### src/rtl/alu_stream_fifo_if.sv
// rtl/alu_stream_fifo_if.sv - command and result handshake bundle for alu_stream_fifo
interface alu_stream_fifo_if #(
  parameter int W = 4
);
  // command stream
  logic         in_valid;
  logic         in_ready;
  logic [3:0]   in_op;
  logic [W-1:0] in_a;
  logic [W-1:0] in_b;
  // result stream
  logic         out_valid;
  logic         out_ready;
  logic [W-1:0] out_res;
  logic         out_sign;
  logic         out_carr;
  logic         out_zero;
  logic         out_ill;

  // command source and result consumer side
  modport master (
    output in_valid, in_op, in_a, in_b, out_ready,
    input  in_ready, out_valid, out_res, out_sign, out_carr, out_zero, out_ill
  );

  // ALU / FIFO side
  modport slave (
    input  in_valid, in_op, in_a, in_b, out_ready,
    output in_ready, out_valid, out_res, out_sign, out_carr, out_zero, out_ill
  );
endinterface

### src/rtl/alu_stream_fifo.sv
// rtl/alu_stream_fifo.sv - clocked ALU feeding a DEPTH-entry in-order result FIFO
module alu_stream_fifo #(
  parameter int W     = 4,
  parameter int DEPTH = 4,
  localparam int CW   = $clog2(DEPTH + 1),
  localparam int PW   = $clog2(DEPTH)
) (
  input  logic             clk,
  input  logic             rst,
  alu_stream_fifo_if.slave s,
  output logic [CW-1:0]    count,
  output logic             err_sticky,
  input  logic             err_clr
);
  // entry layout: {res, sign, carr, zero, ill}
  localparam int EW = W + 4;

  logic [EW-1:0] mem [DEPTH];
  logic [PW-1:0] wr_ptr;
  logic [PW-1:0] rd_ptr;

  logic [W:0]   y;
  logic [W-1:0] prod;
  logic         f_sign;
  logic         f_carr;
  logic         f_zero;
  logic         f_ill;
  logic         push;
  logic         pop;
  logic [EW-1:0] head;

  // in_ready depends on registered occupancy only, so a pop never opens a slot the same cycle
  assign s.in_ready  = (count < CW'(DEPTH));
  assign s.out_valid = (count != '0);
  assign push        = s.in_valid && s.in_ready;
  assign pop         = s.out_valid && s.out_ready;

  // evaluate the offered command; y keeps the carry bit so zero sees all W+1 bits
  always_comb begin
    y      = '0;
    prod   = '0;
    f_sign = 1'b0;
    f_carr = 1'b0;
    f_ill  = 1'b0;
    case (s.in_op)
      4'b1101: begin
        y      = {1'b0, s.in_a} + {1'b0, s.in_b};
        f_carr = y[W];
      end
      4'b1001: y = {1'b0, s.in_a & s.in_b};
      4'b0101: begin
        prod = {{(W/2){1'b0}}, s.in_a[W/2-1:0]} * {{(W/2){1'b0}}, s.in_b[W/2-1:0]};
        y    = {1'b0, prod};
      end
      4'b0001: y = {1'b0, ~s.in_a};
      4'b1100: y = {1'b0, ~(s.in_a & s.in_b)};
      4'b0010: begin
        if (s.in_b > s.in_a) begin
          y      = {1'b0, s.in_b - s.in_a};
          f_sign = 1'b1;
        end else begin
          y      = {1'b0, s.in_a - s.in_b};
        end
      end
      4'b0011: y = {1'b0, ~(s.in_a ^ s.in_b)};
      4'b0110: y = {1'b0, ~(s.in_a | s.in_b)};
      default: f_ill = 1'b1;
    endcase
    f_zero = (y == '0);
  end

  // storage needs no reset: entries are only visible while counted
  always_ff @(posedge clk) begin
    if (push) mem[wr_ptr] <= {y[W-1:0], f_sign, f_carr, f_zero, f_ill};
  end

  // pointers and occupancy; power-of-two depth lets the pointers wrap naturally
  always_ff @(posedge clk or posedge rst) begin
    if (rst) begin
      wr_ptr <= '0;
      rd_ptr <= '0;
      count  <= '0;
    end else begin
      if (push) wr_ptr <= wr_ptr + PW'(1);
      if (pop)  rd_ptr <= rd_ptr + PW'(1);
      if (push && !pop)      count <= count + CW'(1);
      else if (pop && !push) count <= count - CW'(1);
    end
  end

  // sticky illegal-opcode flag; a fresh illegal accept beats a clear
  always_ff @(posedge clk or posedge rst) begin
    if (rst)                 err_sticky <= 1'b0;
    else if (push && f_ill)  err_sticky <= 1'b1;
    else if (err_clr)        err_sticky <= 1'b0;
  end

  // head fields are masked to zero whenever nothing is queued
  always_comb begin
    head = s.out_valid ? mem[rd_ptr] : '0;
    {s.out_res, s.out_sign, s.out_carr, s.out_zero, s.out_ill} = head;
  end
endmodule

### src/flat_wrapper.sv
// flat-port wrapper written by rule: the top's interface ports become plain ports
module alu_stream_fifo_flat 
#(
  parameter int W     = 4,
  parameter int DEPTH = 4,
  localparam int CW   = $clog2(DEPTH + 1),
  localparam int PW   = $clog2(DEPTH)
)
  (clk, rst, count, err_sticky, err_clr, s_in_valid, s_in_op, s_in_a, s_in_b, s_out_ready, s_in_ready, s_out_valid, s_out_res, s_out_sign, s_out_carr, s_out_zero, s_out_ill);
  alu_stream_fifo_if #(.W(W)) s_i ();
  input  logic clk;
  input  logic rst;
  output logic [CW-1:0] count;
  output logic err_sticky;
  input  logic err_clr;
  input wire logic [$bits(s_i.in_valid)-1:0] s_in_valid;
  input wire logic [$bits(s_i.in_op)-1:0] s_in_op;
  input wire logic [$bits(s_i.in_a)-1:0] s_in_a;
  input wire logic [$bits(s_i.in_b)-1:0] s_in_b;
  input wire logic [$bits(s_i.out_ready)-1:0] s_out_ready;
  output wire logic [$bits(s_i.in_ready)-1:0] s_in_ready;
  output wire logic [$bits(s_i.out_valid)-1:0] s_out_valid;
  output wire logic [$bits(s_i.out_res)-1:0] s_out_res;
  output wire logic [$bits(s_i.out_sign)-1:0] s_out_sign;
  output wire logic [$bits(s_i.out_carr)-1:0] s_out_carr;
  output wire logic [$bits(s_i.out_zero)-1:0] s_out_zero;
  output wire logic [$bits(s_i.out_ill)-1:0] s_out_ill;
  assign s_i.in_valid = s_in_valid;
  assign s_i.in_op = s_in_op;
  assign s_i.in_a = s_in_a;
  assign s_i.in_b = s_in_b;
  assign s_i.out_ready = s_out_ready;
  assign s_in_ready = s_i.in_ready;
  assign s_out_valid = s_i.out_valid;
  assign s_out_res = s_i.out_res;
  assign s_out_sign = s_i.out_sign;
  assign s_out_carr = s_i.out_carr;
  assign s_out_zero = s_i.out_zero;
  assign s_out_ill = s_i.out_ill;
  alu_stream_fifo #(.W(W), .DEPTH(DEPTH)) u_core (.clk(clk), .rst(rst), .s(s_i), .count(count), .err_sticky(err_sticky), .err_clr(err_clr));
endmodule
### config.mk
export PLATFORM = ihp-sg13g2
export DESIGN_NAME = alu_stream_fifo_flat
export DESIGN_NICKNAME = d
export VERILOG_FILES = /design/src/rtl/alu_stream_fifo_if.sv /design/src/rtl/alu_stream_fifo.sv /design/src/flat_wrapper.sv
export SDC_FILE = /design/constraint.sdc
export NUM_CORES = 1
export LEC_CHECK = 0
export BUFFER_PORTS_ARGS = -buffer_cell sg13g2_buf_2
export CAP_MARGIN = 0
export CORE_ASPECT_RATIO = 0.5
export CORE_UTILIZATION = 45
export DETAILED_ROUTE_END_ITERATION = 10
export RECOVER_POWER = 100
export SLEW_MARGIN = 20
export SYNTH_ARGS = -nofsm -noshare
export SYNTH_HDL_FRONTEND = slang
export SYNTH_SLANG_ARGS = --single-unit
### constraint.sdc
create_clock -name clk -period 1.55 [get_ports clk]
set_input_delay 0.155 -clock clk [delete_from_list [all_inputs] [get_ports clk]]
set_output_delay 0.155 -clock clk [all_outputs]
set_load 0.05 [all_outputs]
==> out/results.tsv, run 1 <==
metric	value	unit
status	completed	
DP HPWL	8250	um
Starting Density	47.8	%
Max-slew headroom	87.1	%
drt total wl	10300	um
Clock Latency Late Sink	170	ps
hold buffers post-CTS	0	
min setup slack post-route	100	ps
MaxCap Viol Count	0	
Critical path destination	s_out_carr	
CTS tree	done	
CP Launch Point	u_core.rd_ptr[0]	
die area	0.0208	mm^2
Core Util, Final	55.6	%
Worst setup SP type	register	
pin count of the biggest net entering global routing	9	
xor/xnor cell area share of the yosys netlist	2.23	%
antenna diode count	0	
Reg clk slew, reported paths	30	ps
Critical-path top delay cell	buf_1	
Hold Fails Final Rpt	0	
Congestion Overflow GR	0	
initial antenna violation count	0	
RSZ-0062 raised after global routing	no	
fin crit period	1450	ps
Cells after Synth	346	
crit path kind	register to output port	
FF-to-FF End	u_core.mem[1][2]	
Synth top area share	37.6	%
Longest Clk Path Bufs	2	
Vert. Die Dim	111	um
routed len/inst	23.0	um
Mapped Avg Cell Area	15.0	um^2
crit path max fanout	7	
FP Rows	19	
Sequential Area	0.00196	mm^2
# fillers	635	
PortBufs	30	
CTS H-tree lvls	3	
crit path cell chain	buf_1 -> mux4_1 -> and2_1 -> buf_2	
CP peak stage delay	320	ps
CP top delay family	buffers and inverters	
Final nets	466	
Final ANT Viol Nets	0	
Least-Margin Pin Slew	324	ps
# DRC	0	
DP Cell Count	435	
Bufs and invs on worst path	2	
count of pins over their slew limit	0	
GPL Wtd Cong	0.479	
register area share after synthesis	37.6	%
Via density	6.16	
mux share of post-synthesis cell area	10.4	%
die width	187	um
CP Data Arrival Time	1290	ps
Pwr per Cell Area	747	mW/mm^2
vias in the first global route	2711	
Layout Skew	1.54	ps
setup violators final	0	
share of layout cells above drive strength 1	9.17	%
max-fanout violation count	0	
top cells by area, synth	dfrbpq_1, o21ai_1, mux4_1, a21oi_1, mux2_1	
DR vias	2754	
Metal2 wire length	5270	um
r2r worst-path depth	5	
fin cells	447	
Final period util	93.5	%
CTS Buf Count	9	
Total GRT Usage	6.76	%
worst r2r src	u_core.count[2]	
simple-gate share of the synthesized area	25.6	%
wire length of the first global-routing pass	16700	um
CORE AREA	0.0109	mm^2
Worst Setup End Kind	output port	
multi-input logic area	0.00288	mm^2
Max Freq	690	MHz
static leakage	330	nW
area leader, netlist	dfrbpq_1	
Hold Crit Class	primary input to register	
WL Metal4	317	um
Distinct cells, synth	34	
clock sink count	40	
CP Depth	4	
Critical Path RT	1390	ps
Root Driver	buf_8	
hold slack	180	ps
Layout Area Growth over Synthesis	16.3	%
1st-iter DRT viols	142	
Routed Metal3 length	4700	um
Register-to-Register Setup Slack	270	ps
drt pass-1 iters	4	
Fin Setup TNS	0	ps
Synth Register Bits	40	
largest family of logic cells by synthesized area	simple AND/OR/NAND/NOR gates	
VDD IR max	18.1	mV
Compound-Gate Fraction of Synth Area	17.3	%
Top Ports	31	
Well Taps	0	
Post-Syn Area	0.00521	mm^2
post-place setup slack	-91.4	ps
Synth Warn #	1	
[metal layers]
layer	global-route usage [%]	part of all wire (%)
Metal2	16.4	51
Metal3	11.1	46
Metal4	0	3.1
Metal5	0	0
[metrics by stage]
step           cell area (um^2)  power (W)
6_report                   6050    0.00452
5_1_grt                    6050    0.00475
4_1_cts                    6060    0.00460
3_5_place_dp               5850    0.00390
3_3_place_gp               5850    0.00386
2_1_floorplan              5430    0.00345
[area by class of cell]
cell class / instances / area share [%]
Sequential cell: 40 / 32.4
Clock buffer: 9 / 3.51
Multi-Input combinational cell: 267 / 47.6
Tie cell: 32 / 3.84
Inverter: 17 / 1.53
Timing Repair Buffer: 82 / 11.2
[state kept, by name (all words and copies together) (netlist names)]
signal / cells
u_core.rd_ptr: 2
u_core.wr_ptr: 2
u_core.mem: 32
u_core.count: 3
u_core.err_sticky: 1
[cell usage in the layout (no fill, tap or decap)]
cell type and count:
dfrbpq_1 40, buf_8 11, or2_1 6, or3_1 2
a21o_1 9, a21oi_1 32, and2_1 17, inv_1 17
tiehi 32, o21ai_1 36, nand3b_1 3, nor2_1 27
and3_1 3, nor3_1 12, nor4_1 4, buf_1 53
nand2b_2 1, and4_1 1, buf_2 27, nand2b_1 16
nand3_1 13, mux2_1 13, nor4_2 1, nand2_1 21
xor2_1 1, a221oi_1 6, nor2b_1 15, nor2b_2 1
a22oi_1 7, xnor2_1 7, nand4_1 5, mux4_1 8
[cells in the mapped netlist, drive strengths merged]
master	count
dfrbpq	40
o21ai	36
a21oi	32
nor2	27
buf	21
nand2	21
and2	17
inv	17
nand2b	17
nor2b	16
mux2	13
nand3	13
nor3	12
a21o	9
mux4	8
a22oi	7
xnor2	7
a221oi	6
or2	6
nand4	5
nor4	5
and3	3
nand3b	3
or3	2
and4	1
tiehi	1
xor2	1
[repair_timing]
action,4_1_cts,5_1_grt
gates resized for setup,0,1
endpoints found under the setup margin,0,4
setup buffers,0,3
[power by group]
group,switching (W),internal (W)
sequential,0.000211,0.00200
clock,0.000259,0.000426
combinational,0.000898,0.000726
[logic make-up (layout without fill, tap and decap cells)]
| logic type | Yosys count | count (layout) |
|---|---|---|
| compound gates | 90 | 90 |
| other cells | 1 | 32 |
| buf+inv | 38 | 108 |
| mux | 21 | 21 |
| simple gates | 148 | 148 |
| flops | 40 | 40 |
| xor+xnor | 8 | 8 |
[tightest hold or removal path, stage by stage]
cell and delay [ps]:
buf_2 50, nand2b_1 70, o21ai_1 40
[how the worst min path moves through the flow]
stage	from	end	cells past startpoint
finish	err_clr	u_core.err_sticky	3
CTS	err_clr	u_core.err_sticky	3
global placement	u_core.mem[2][6]	u_core.mem[2][6]	2
detailed placement	u_core.mem[2][5]	u_core.mem[2][5]	2
global route	err_clr	u_core.err_sticky	3
floorplan	u_core.mem[2][0]	u_core.mem[2][0]	2
Power figures use the tool's default switching activity.
==> run 2, diff against run 1 <==
--- a/config.mk
+++ b/config.mk
@@ -7,7 +7,6 @@
 export LEC_CHECK = 0
 export BUFFER_PORTS_ARGS = -buffer_cell sg13g2_buf_2
 export CAP_MARGIN = 0
-export CORE_ASPECT_RATIO = 0.5
 export CORE_UTILIZATION = 45
 export DETAILED_ROUTE_END_ITERATION = 10
 export RECOVER_POWER = 100
==> run 2 against run 1 <==
Against the previous run:
- critical path depth unchanged
- clock power decreased by 37%
- count of clock-buffer cells in the layout unchanged
- via count decreased by 4.6%
- sequential power about the same
- first-iteration DRC count increased by 9.9%
- design area decreased by 0.90%
- hold slack got worse by 54 ps
- register-to-register slack improved by 70 ps
- utilization decreased by 2.6 points
- total power decreased by 6.0%
==> out/results.tsv, run 2 (same netlist as run 1, synthesis figures left out) <==
metric	value	unit	change
Layout Skew	3.06	ps	was 1.54 ps
Least-Margin Pin Slew	304	ps	was 324 ps
hold buffers post-CTS	0		unchanged
min setup slack post-route	147	ps	was 100 ps
Via density	5.82		was 6.16
r2r worst-path depth	5		unchanged
Final ANT Viol Nets	0		unchanged
Clock Latency Late Sink	220	ps	was 170 ps
Placement Cell Area	0.00589	mm^2	was 0.00585 mm^2
die area	0.0203	mm^2	was 0.0208 mm^2
static leakage	356	nW	was 330 nW
setup violators final	0		unchanged
clock sink count	40		unchanged
Total GRT Usage	7.03	%	was 6.76%
Hold Crit Class	primary input to register		unchanged
1st-iter DRT viols	156		was 142
CP Data Arrival Time	1250	ps	was 1290 ps
crit path kind	register to output port		unchanged
Root Driver	buf_4		was buf_8
FP Rows	28		was 19
Max-slew headroom	87.9	%	was 87.1%
CTS H-tree lvls	3		unchanged
count of pins over their slew limit	0		unchanged
pin count of the biggest net entering global routing	9		unchanged
fin crit period	1400	ps	was 1450 ps
# DRC	0		unchanged
RSZ-0062 raised after global routing	no		unchanged
initial antenna violation count	0		unchanged
vias in the first global route	2732		was 2,711
most used routing layer	Metal2		unchanged
Longest Clk Path Bufs	2		unchanged
# resized after CTS	0		unchanged
Pwr per Cell Area	709	mW/mm^2	was 747 mW/mm^2
CTS Buf Count	9		unchanged
GPL Wtd Cong	0.455		was 0.479
Top Ports	31		unchanged
crit path max fanout	7		unchanged
CORE AREA	0.0113	mm^2	was 0.0109 mm^2
worst r2r src	u_core.count[2]		unchanged
wire length of the first global-routing pass	16300	um	was 16,700 um
Hold Fails Final Rpt	0		unchanged
most frequent cells in the layout	buf_1, dfrbpq_1, o21ai_1, tiehi, a21oi_1		was buf_1, dfrbpq_1, o21ai_1, a21oi_1, tiehi
Critical path destination	s_out_res[2]		was s_out_carr
die width	143	um	was 187 um
Starting Density	45.9	%	was 47.8%
share of layout cells above drive strength 1	8.20	%	was 9.17%
Vert. Die Dim	143	um	was 111 um
final instance area	0.00600	mm^2	was 0.00605 mm^2
Worst Setup End Kind	output port		unchanged
CP Launch Point	u_core.rd_ptr[0]		unchanged
max reg flops	32		unchanged
DR vias	2627		was 2,754
drt total wl	10000	um	was 10,300 um
biggest regs	u_core.mem: 32 flops, u_core.count: 3 flops		unchanged
Register-to-Register Setup Slack	340	ps	was 270 ps
Reg clk slew, reported paths	40	ps	was 30 ps
FF-to-FF End	u_core.mem[3][1]		was u_core.mem[1][2]
Final nets	470		was 466
Metal4 track demand over resource	0	%	unchanged
Layout Area Growth over Synthesis	15.2	%	was 16.3%
status	completed		unchanged
Fin Setup TNS	0	ps	unchanged
max-fanout violation count	0		unchanged
antenna diode count	0		unchanged
routed len/inst	22.2	um	was 23.0 um
PortBufs	30		unchanged
VDD IR max	6.97	mV	was 18.1 mV
Critical Path RT	1390	ps	about the same
Congestion Overflow GR	0		unchanged
drt pass-1 iters	4		unchanged
post-place setup slack	25.6	ps	was -91.4 ps
Well Taps	0		unchanged
Setup Fix Bufs, Post-CTS	0		unchanged
DP HPWL	8090	um	was 8250 um
MaxCap Viol Count	0		unchanged
largest reg by FF count	u_core.mem		unchanged
CTS tree	done		unchanged
Max Freq	713	MHz	was 690 MHz
Metal3 global-route usage	11.7	%	was 11.1%
commonest non-fill, non-tap cell in the layout	buf_1		unchanged
GRT Metal2 Usage	17.1	%	was 16.4%
Worst setup SP type	register		unchanged
Final period util	90.5	%	was 93.5%
==> run 2: stage by stage <==
step	utilization (%)	instances	total power [W]	hold slack [ps]
2_1_floorplan	-	377	0.00345	262
3_3_place_gp	52.0	442	0.00385	271
3_5_place_dp	52.0	442	0.00388	281
4_1_cts	53.2	451	0.00432	117
5_1_grt	52.9	451	0.00448	118
6_report	52.9	451	0.00425	126
==> run 2: where the power goes <==
| part | total [W] | internal (W) | switching [W] |
|---|---|---|---|
| logic | 0.00162 | 0.000726 | 0.000891 |
| registers | 0.00220 | 0.00200 | 0.000207 |
| clock network | 0.000432 | 0.000213 | 0.000219 |
| total | 0.00425 | 0.00294 | 0.00132 |
==> run 2: cell type report <==
class / instances / area (um^2)
repair buffers: 86 / 695
tie cells: 32 / 232
inverters: 17 / 92.5
multi-input cells: 267 / 2890
clock buffers: 9 / 131
fillers: 687 / 5330
flip-flops and latches: 40 / 1960
==> run 2: worst min-delay path by stage <==
stage | cells past startpoint | end | from
final | 3 | u_core.err_sticky | err_clr
after global routing | 3 | u_core.err_sticky | err_clr
after detailed placement | 2 | u_core.mem[2][6] | u_core.mem[2][6]
after floorplan | 2 | u_core.mem[2][0] | u_core.mem[2][0]
after CTS | 3 | u_core.err_sticky | err_clr
after global placement | 2 | u_core.mem[2][6] | u_core.mem[2][6]
==> run 2: worst max-delay path, cell delays in order (launching register included) <==
cell and delay (ps):
dfrbpq_1 280, buf_2 230, mux4_1 270, and2_1 80, buf_1 170
==> run 2: metal layers <==
metal	wire [um]	vias up
Metal2	5340	1155
Metal3	4520	34
Metal5	0	-
Metal1	-	1438
Metal4	157	0
==> run 3, diff against run 2 <==
--- a/config.mk
+++ b/config.mk
@@ -8,7 +8,9 @@
 export BUFFER_PORTS_ARGS = -buffer_cell sg13g2_buf_2
 export CAP_MARGIN = 0
 export CORE_UTILIZATION = 45
+export CTS_BUF_LIST = sg13g2_buf_2 sg13g2_buf_4 sg13g2_buf_8
 export DETAILED_ROUTE_END_ITERATION = 10
+export MAX_ROUTING_LAYER = Metal4
 export RECOVER_POWER = 100
 export SLEW_MARGIN = 20
 export SYNTH_ARGS = -nofsm -noshare
==> run 3 against run 2 <==
Against the previous run:
- wire length hardly changed
- critical path depth stayed put
- fmax fell by 0.58%
- combinational power about the same
- total power decreased by 0.37%
- utilization about the same
- via count is 0.69% higher
- sequential share of layout area about the same
- count of clock-buffer cells in the layout unchanged
- critical endpoint is now s_out_res[3]
- worst setup slack got worse by 8.2 ps
- global-route usage rose by 2.8 points
==> out/results.tsv, run 3 (same netlist as run 1, synthesis figures left out) <==
metric	value	unit	change
status	completed		unchanged
biggest regs	u_core.mem: 32 flops, u_core.count: 3 flops		unchanged
Least-Margin Pin Slew	301	ps	was 304 ps
Clock Latency Late Sink	220	ps	about the same
Fin Setup TNS	0	ps	unchanged
clock sink count	40		unchanged
multi-input logic area	0.00289	mm^2	unchanged
Well Taps	0		unchanged
crit path max fanout	7		unchanged
CP Data Arrival Time	1260	ps	was 1250 ps
Root Driver	buf_4		unchanged
max reg flops	32		unchanged
most frequent cells in the layout	buf_1, dfrbpq_1, o21ai_1, tiehi, a21oi_1		unchanged
CTS H-tree lvls	3		unchanged
count of pins over their slew limit	0		unchanged
Longest Clk Path Bufs	2		unchanged
Setup Fix Bufs, Post-CTS	0		unchanged
Congestion Overflow GR	0		unchanged
crit path kind	register to output port		unchanged
Worst setup SP type	register		unchanged
Starting Density	45.9	%	unchanged
antenna diode count	0		unchanged
share of layout cells above drive strength 1	7.76	%	was 8.20%
CTS Buf Count	9		unchanged
Critical Path RT	1390	ps	about the same
Pwr per Cell Area	707	mW/mm^2	was 709 mW/mm^2
Hold Crit Class	primary input to register		unchanged
setup violators final	0		unchanged
die area	0.0203	mm^2	unchanged
DP HPWL	8090	um	unchanged
min setup slack post-route	139	ps	was 147 ps
Layout Skew	2.40	ps	was 3.06 ps
# fillers	686		was 687
WL Metal4	171	um	was 157 um
post-place setup slack	25.6	ps	unchanged
pin count of the biggest net entering global routing	9		unchanged
1st-iter DRT viols	160		was 156
Max Freq	709	MHz	was 713 MHz
max-fanout violation count	0		unchanged
GPL Wtd Cong	0.560		was 0.455
hold buffers post-CTS	0		unchanged
drt total wl	10000	um	about the same
static leakage	356	nW	about the same
Top Ports	31		unchanged
Final ANT Viol Nets	0		unchanged
Max-slew headroom	88.0	%	was 87.9%
# DRC	0		unchanged
Metal2 wire length	5350	um	was 5340 um
Via density	5.86		was 5.82
DR vias	2645		was 2,627
Sequential Area	0.00196	mm^2	unchanged
CORE AREA	0.0113	mm^2	unchanged
fin crit period	1410	ps	was 1400 ps
Final period util	91.0	%	was 90.5%
Vert. Die Dim	143	um	unchanged
RSZ-0062 raised after global routing	no		unchanged
FP Rows	28		unchanged
vias in the first global route	2756		was 2,732
initial antenna violation count	0		unchanged
# resized after CTS	0		unchanged
Worst Setup End Kind	output port		unchanged
commonest non-fill, non-tap cell in the layout	buf_1		unchanged
MaxCap Viol Count	0		unchanged
wire length of the first global-routing pass	16400	um	was 16,300 um
CTS tree	done		unchanged
Hold Fails Final Rpt	0		unchanged
largest reg by FF count	u_core.mem		unchanged
VDD IR max	6.96	mV	was 6.97 mV
Layout Area Growth over Synthesis	15.2	%	about the same
PortBufs	30		unchanged
Routed Metal3 length	4500	um	was 4520 um
Final nets	470		unchanged
die width	143	um	unchanged
routed len/inst	22.2	um	about the same
Reg clk slew, reported paths	40	ps	about the same
drt pass-1 iters	4		unchanged
Total GRT Usage	9.78	%	was 7.03%
## run 3: changes by cell type in the layout (fill, tap and decap cells not counted)
cell   before  now
buf_2      21   19
buf_1      63   65
## run 3: final timing paths
| path | start | to | slack [ps] | cells past startpoint |
|---|---|---|---|---|
| max | u_core.rd_ptr[0] | s_out_res[3] | 140 | 4 |
| min | err_clr | u_core.err_sticky | 130 | 3 |
| max reg2reg | u_core.count[2] | u_core.mem[3][1] | 320 | 5 |
| min reg2reg | u_core.err_sticky | u_core.err_sticky | 290 | 2 |
| max in group asynchronous | rst | u_core.err_sticky | 1180 | 2 |
| min in group asynchronous | rst | u_core.wr_ptr[0] | 350 | 2 |
## run 3: routing by layer
metal	share of wire, %	up-vias	GRT usage [%]
Metal1	-	1436	-
Metal2	53	1174	17.1
Metal3	45	35	11.7
Metal4	1.7	0	0
Metal5	0	-	-
## run 3: through the flow
step / cells / cell area, um^2 / total power [W] / hold WS, ps / util, %
final: 451 / 5990 / 0.00424 / 126 / 52.9
after detailed placement: 442 / 5890 / 0.00388 / 281 / 52.0
after CTS: 451 / 6030 / 0.00432 / 117 / 53.2
after global placement: 442 / 5890 / 0.00385 / 271 / 52.0
after floorplan: 377 / 5430 / 0.00345 / 262 / -
after global routing: 451 / 5990 / 0.00447 / 119 / 52.9
## run 3: cell type report
| cell class | count | area share [%] |
|---|---|---|
| Clock buffer | 9 | 2.18 |
| Inverter | 17 | 1.54 |
| Sequential cell | 40 | 32.7 |
| Timing Repair Buffer | 86 | 11.5 |
| Multi-Input combinational cell | 267 | 48.2 |
| Tie cell | 32 | 3.87 |
## run 3: report_power, final
group | switching [W] | total [W] | internal (W)
Sequential | 0.000205 | 0.00220 | 0.00200
Clock | 0.000217 | 0.000430 | 0.000213
Combinational | 0.000890 | 0.00160 | 0.000715
## run 3: worst max-delay path, cell delays in order (launching register included)
cell,delay [ps]
dfrbpq_1,280
buf_2,230
mux4_1,260
and2_1,90
buf_1,180
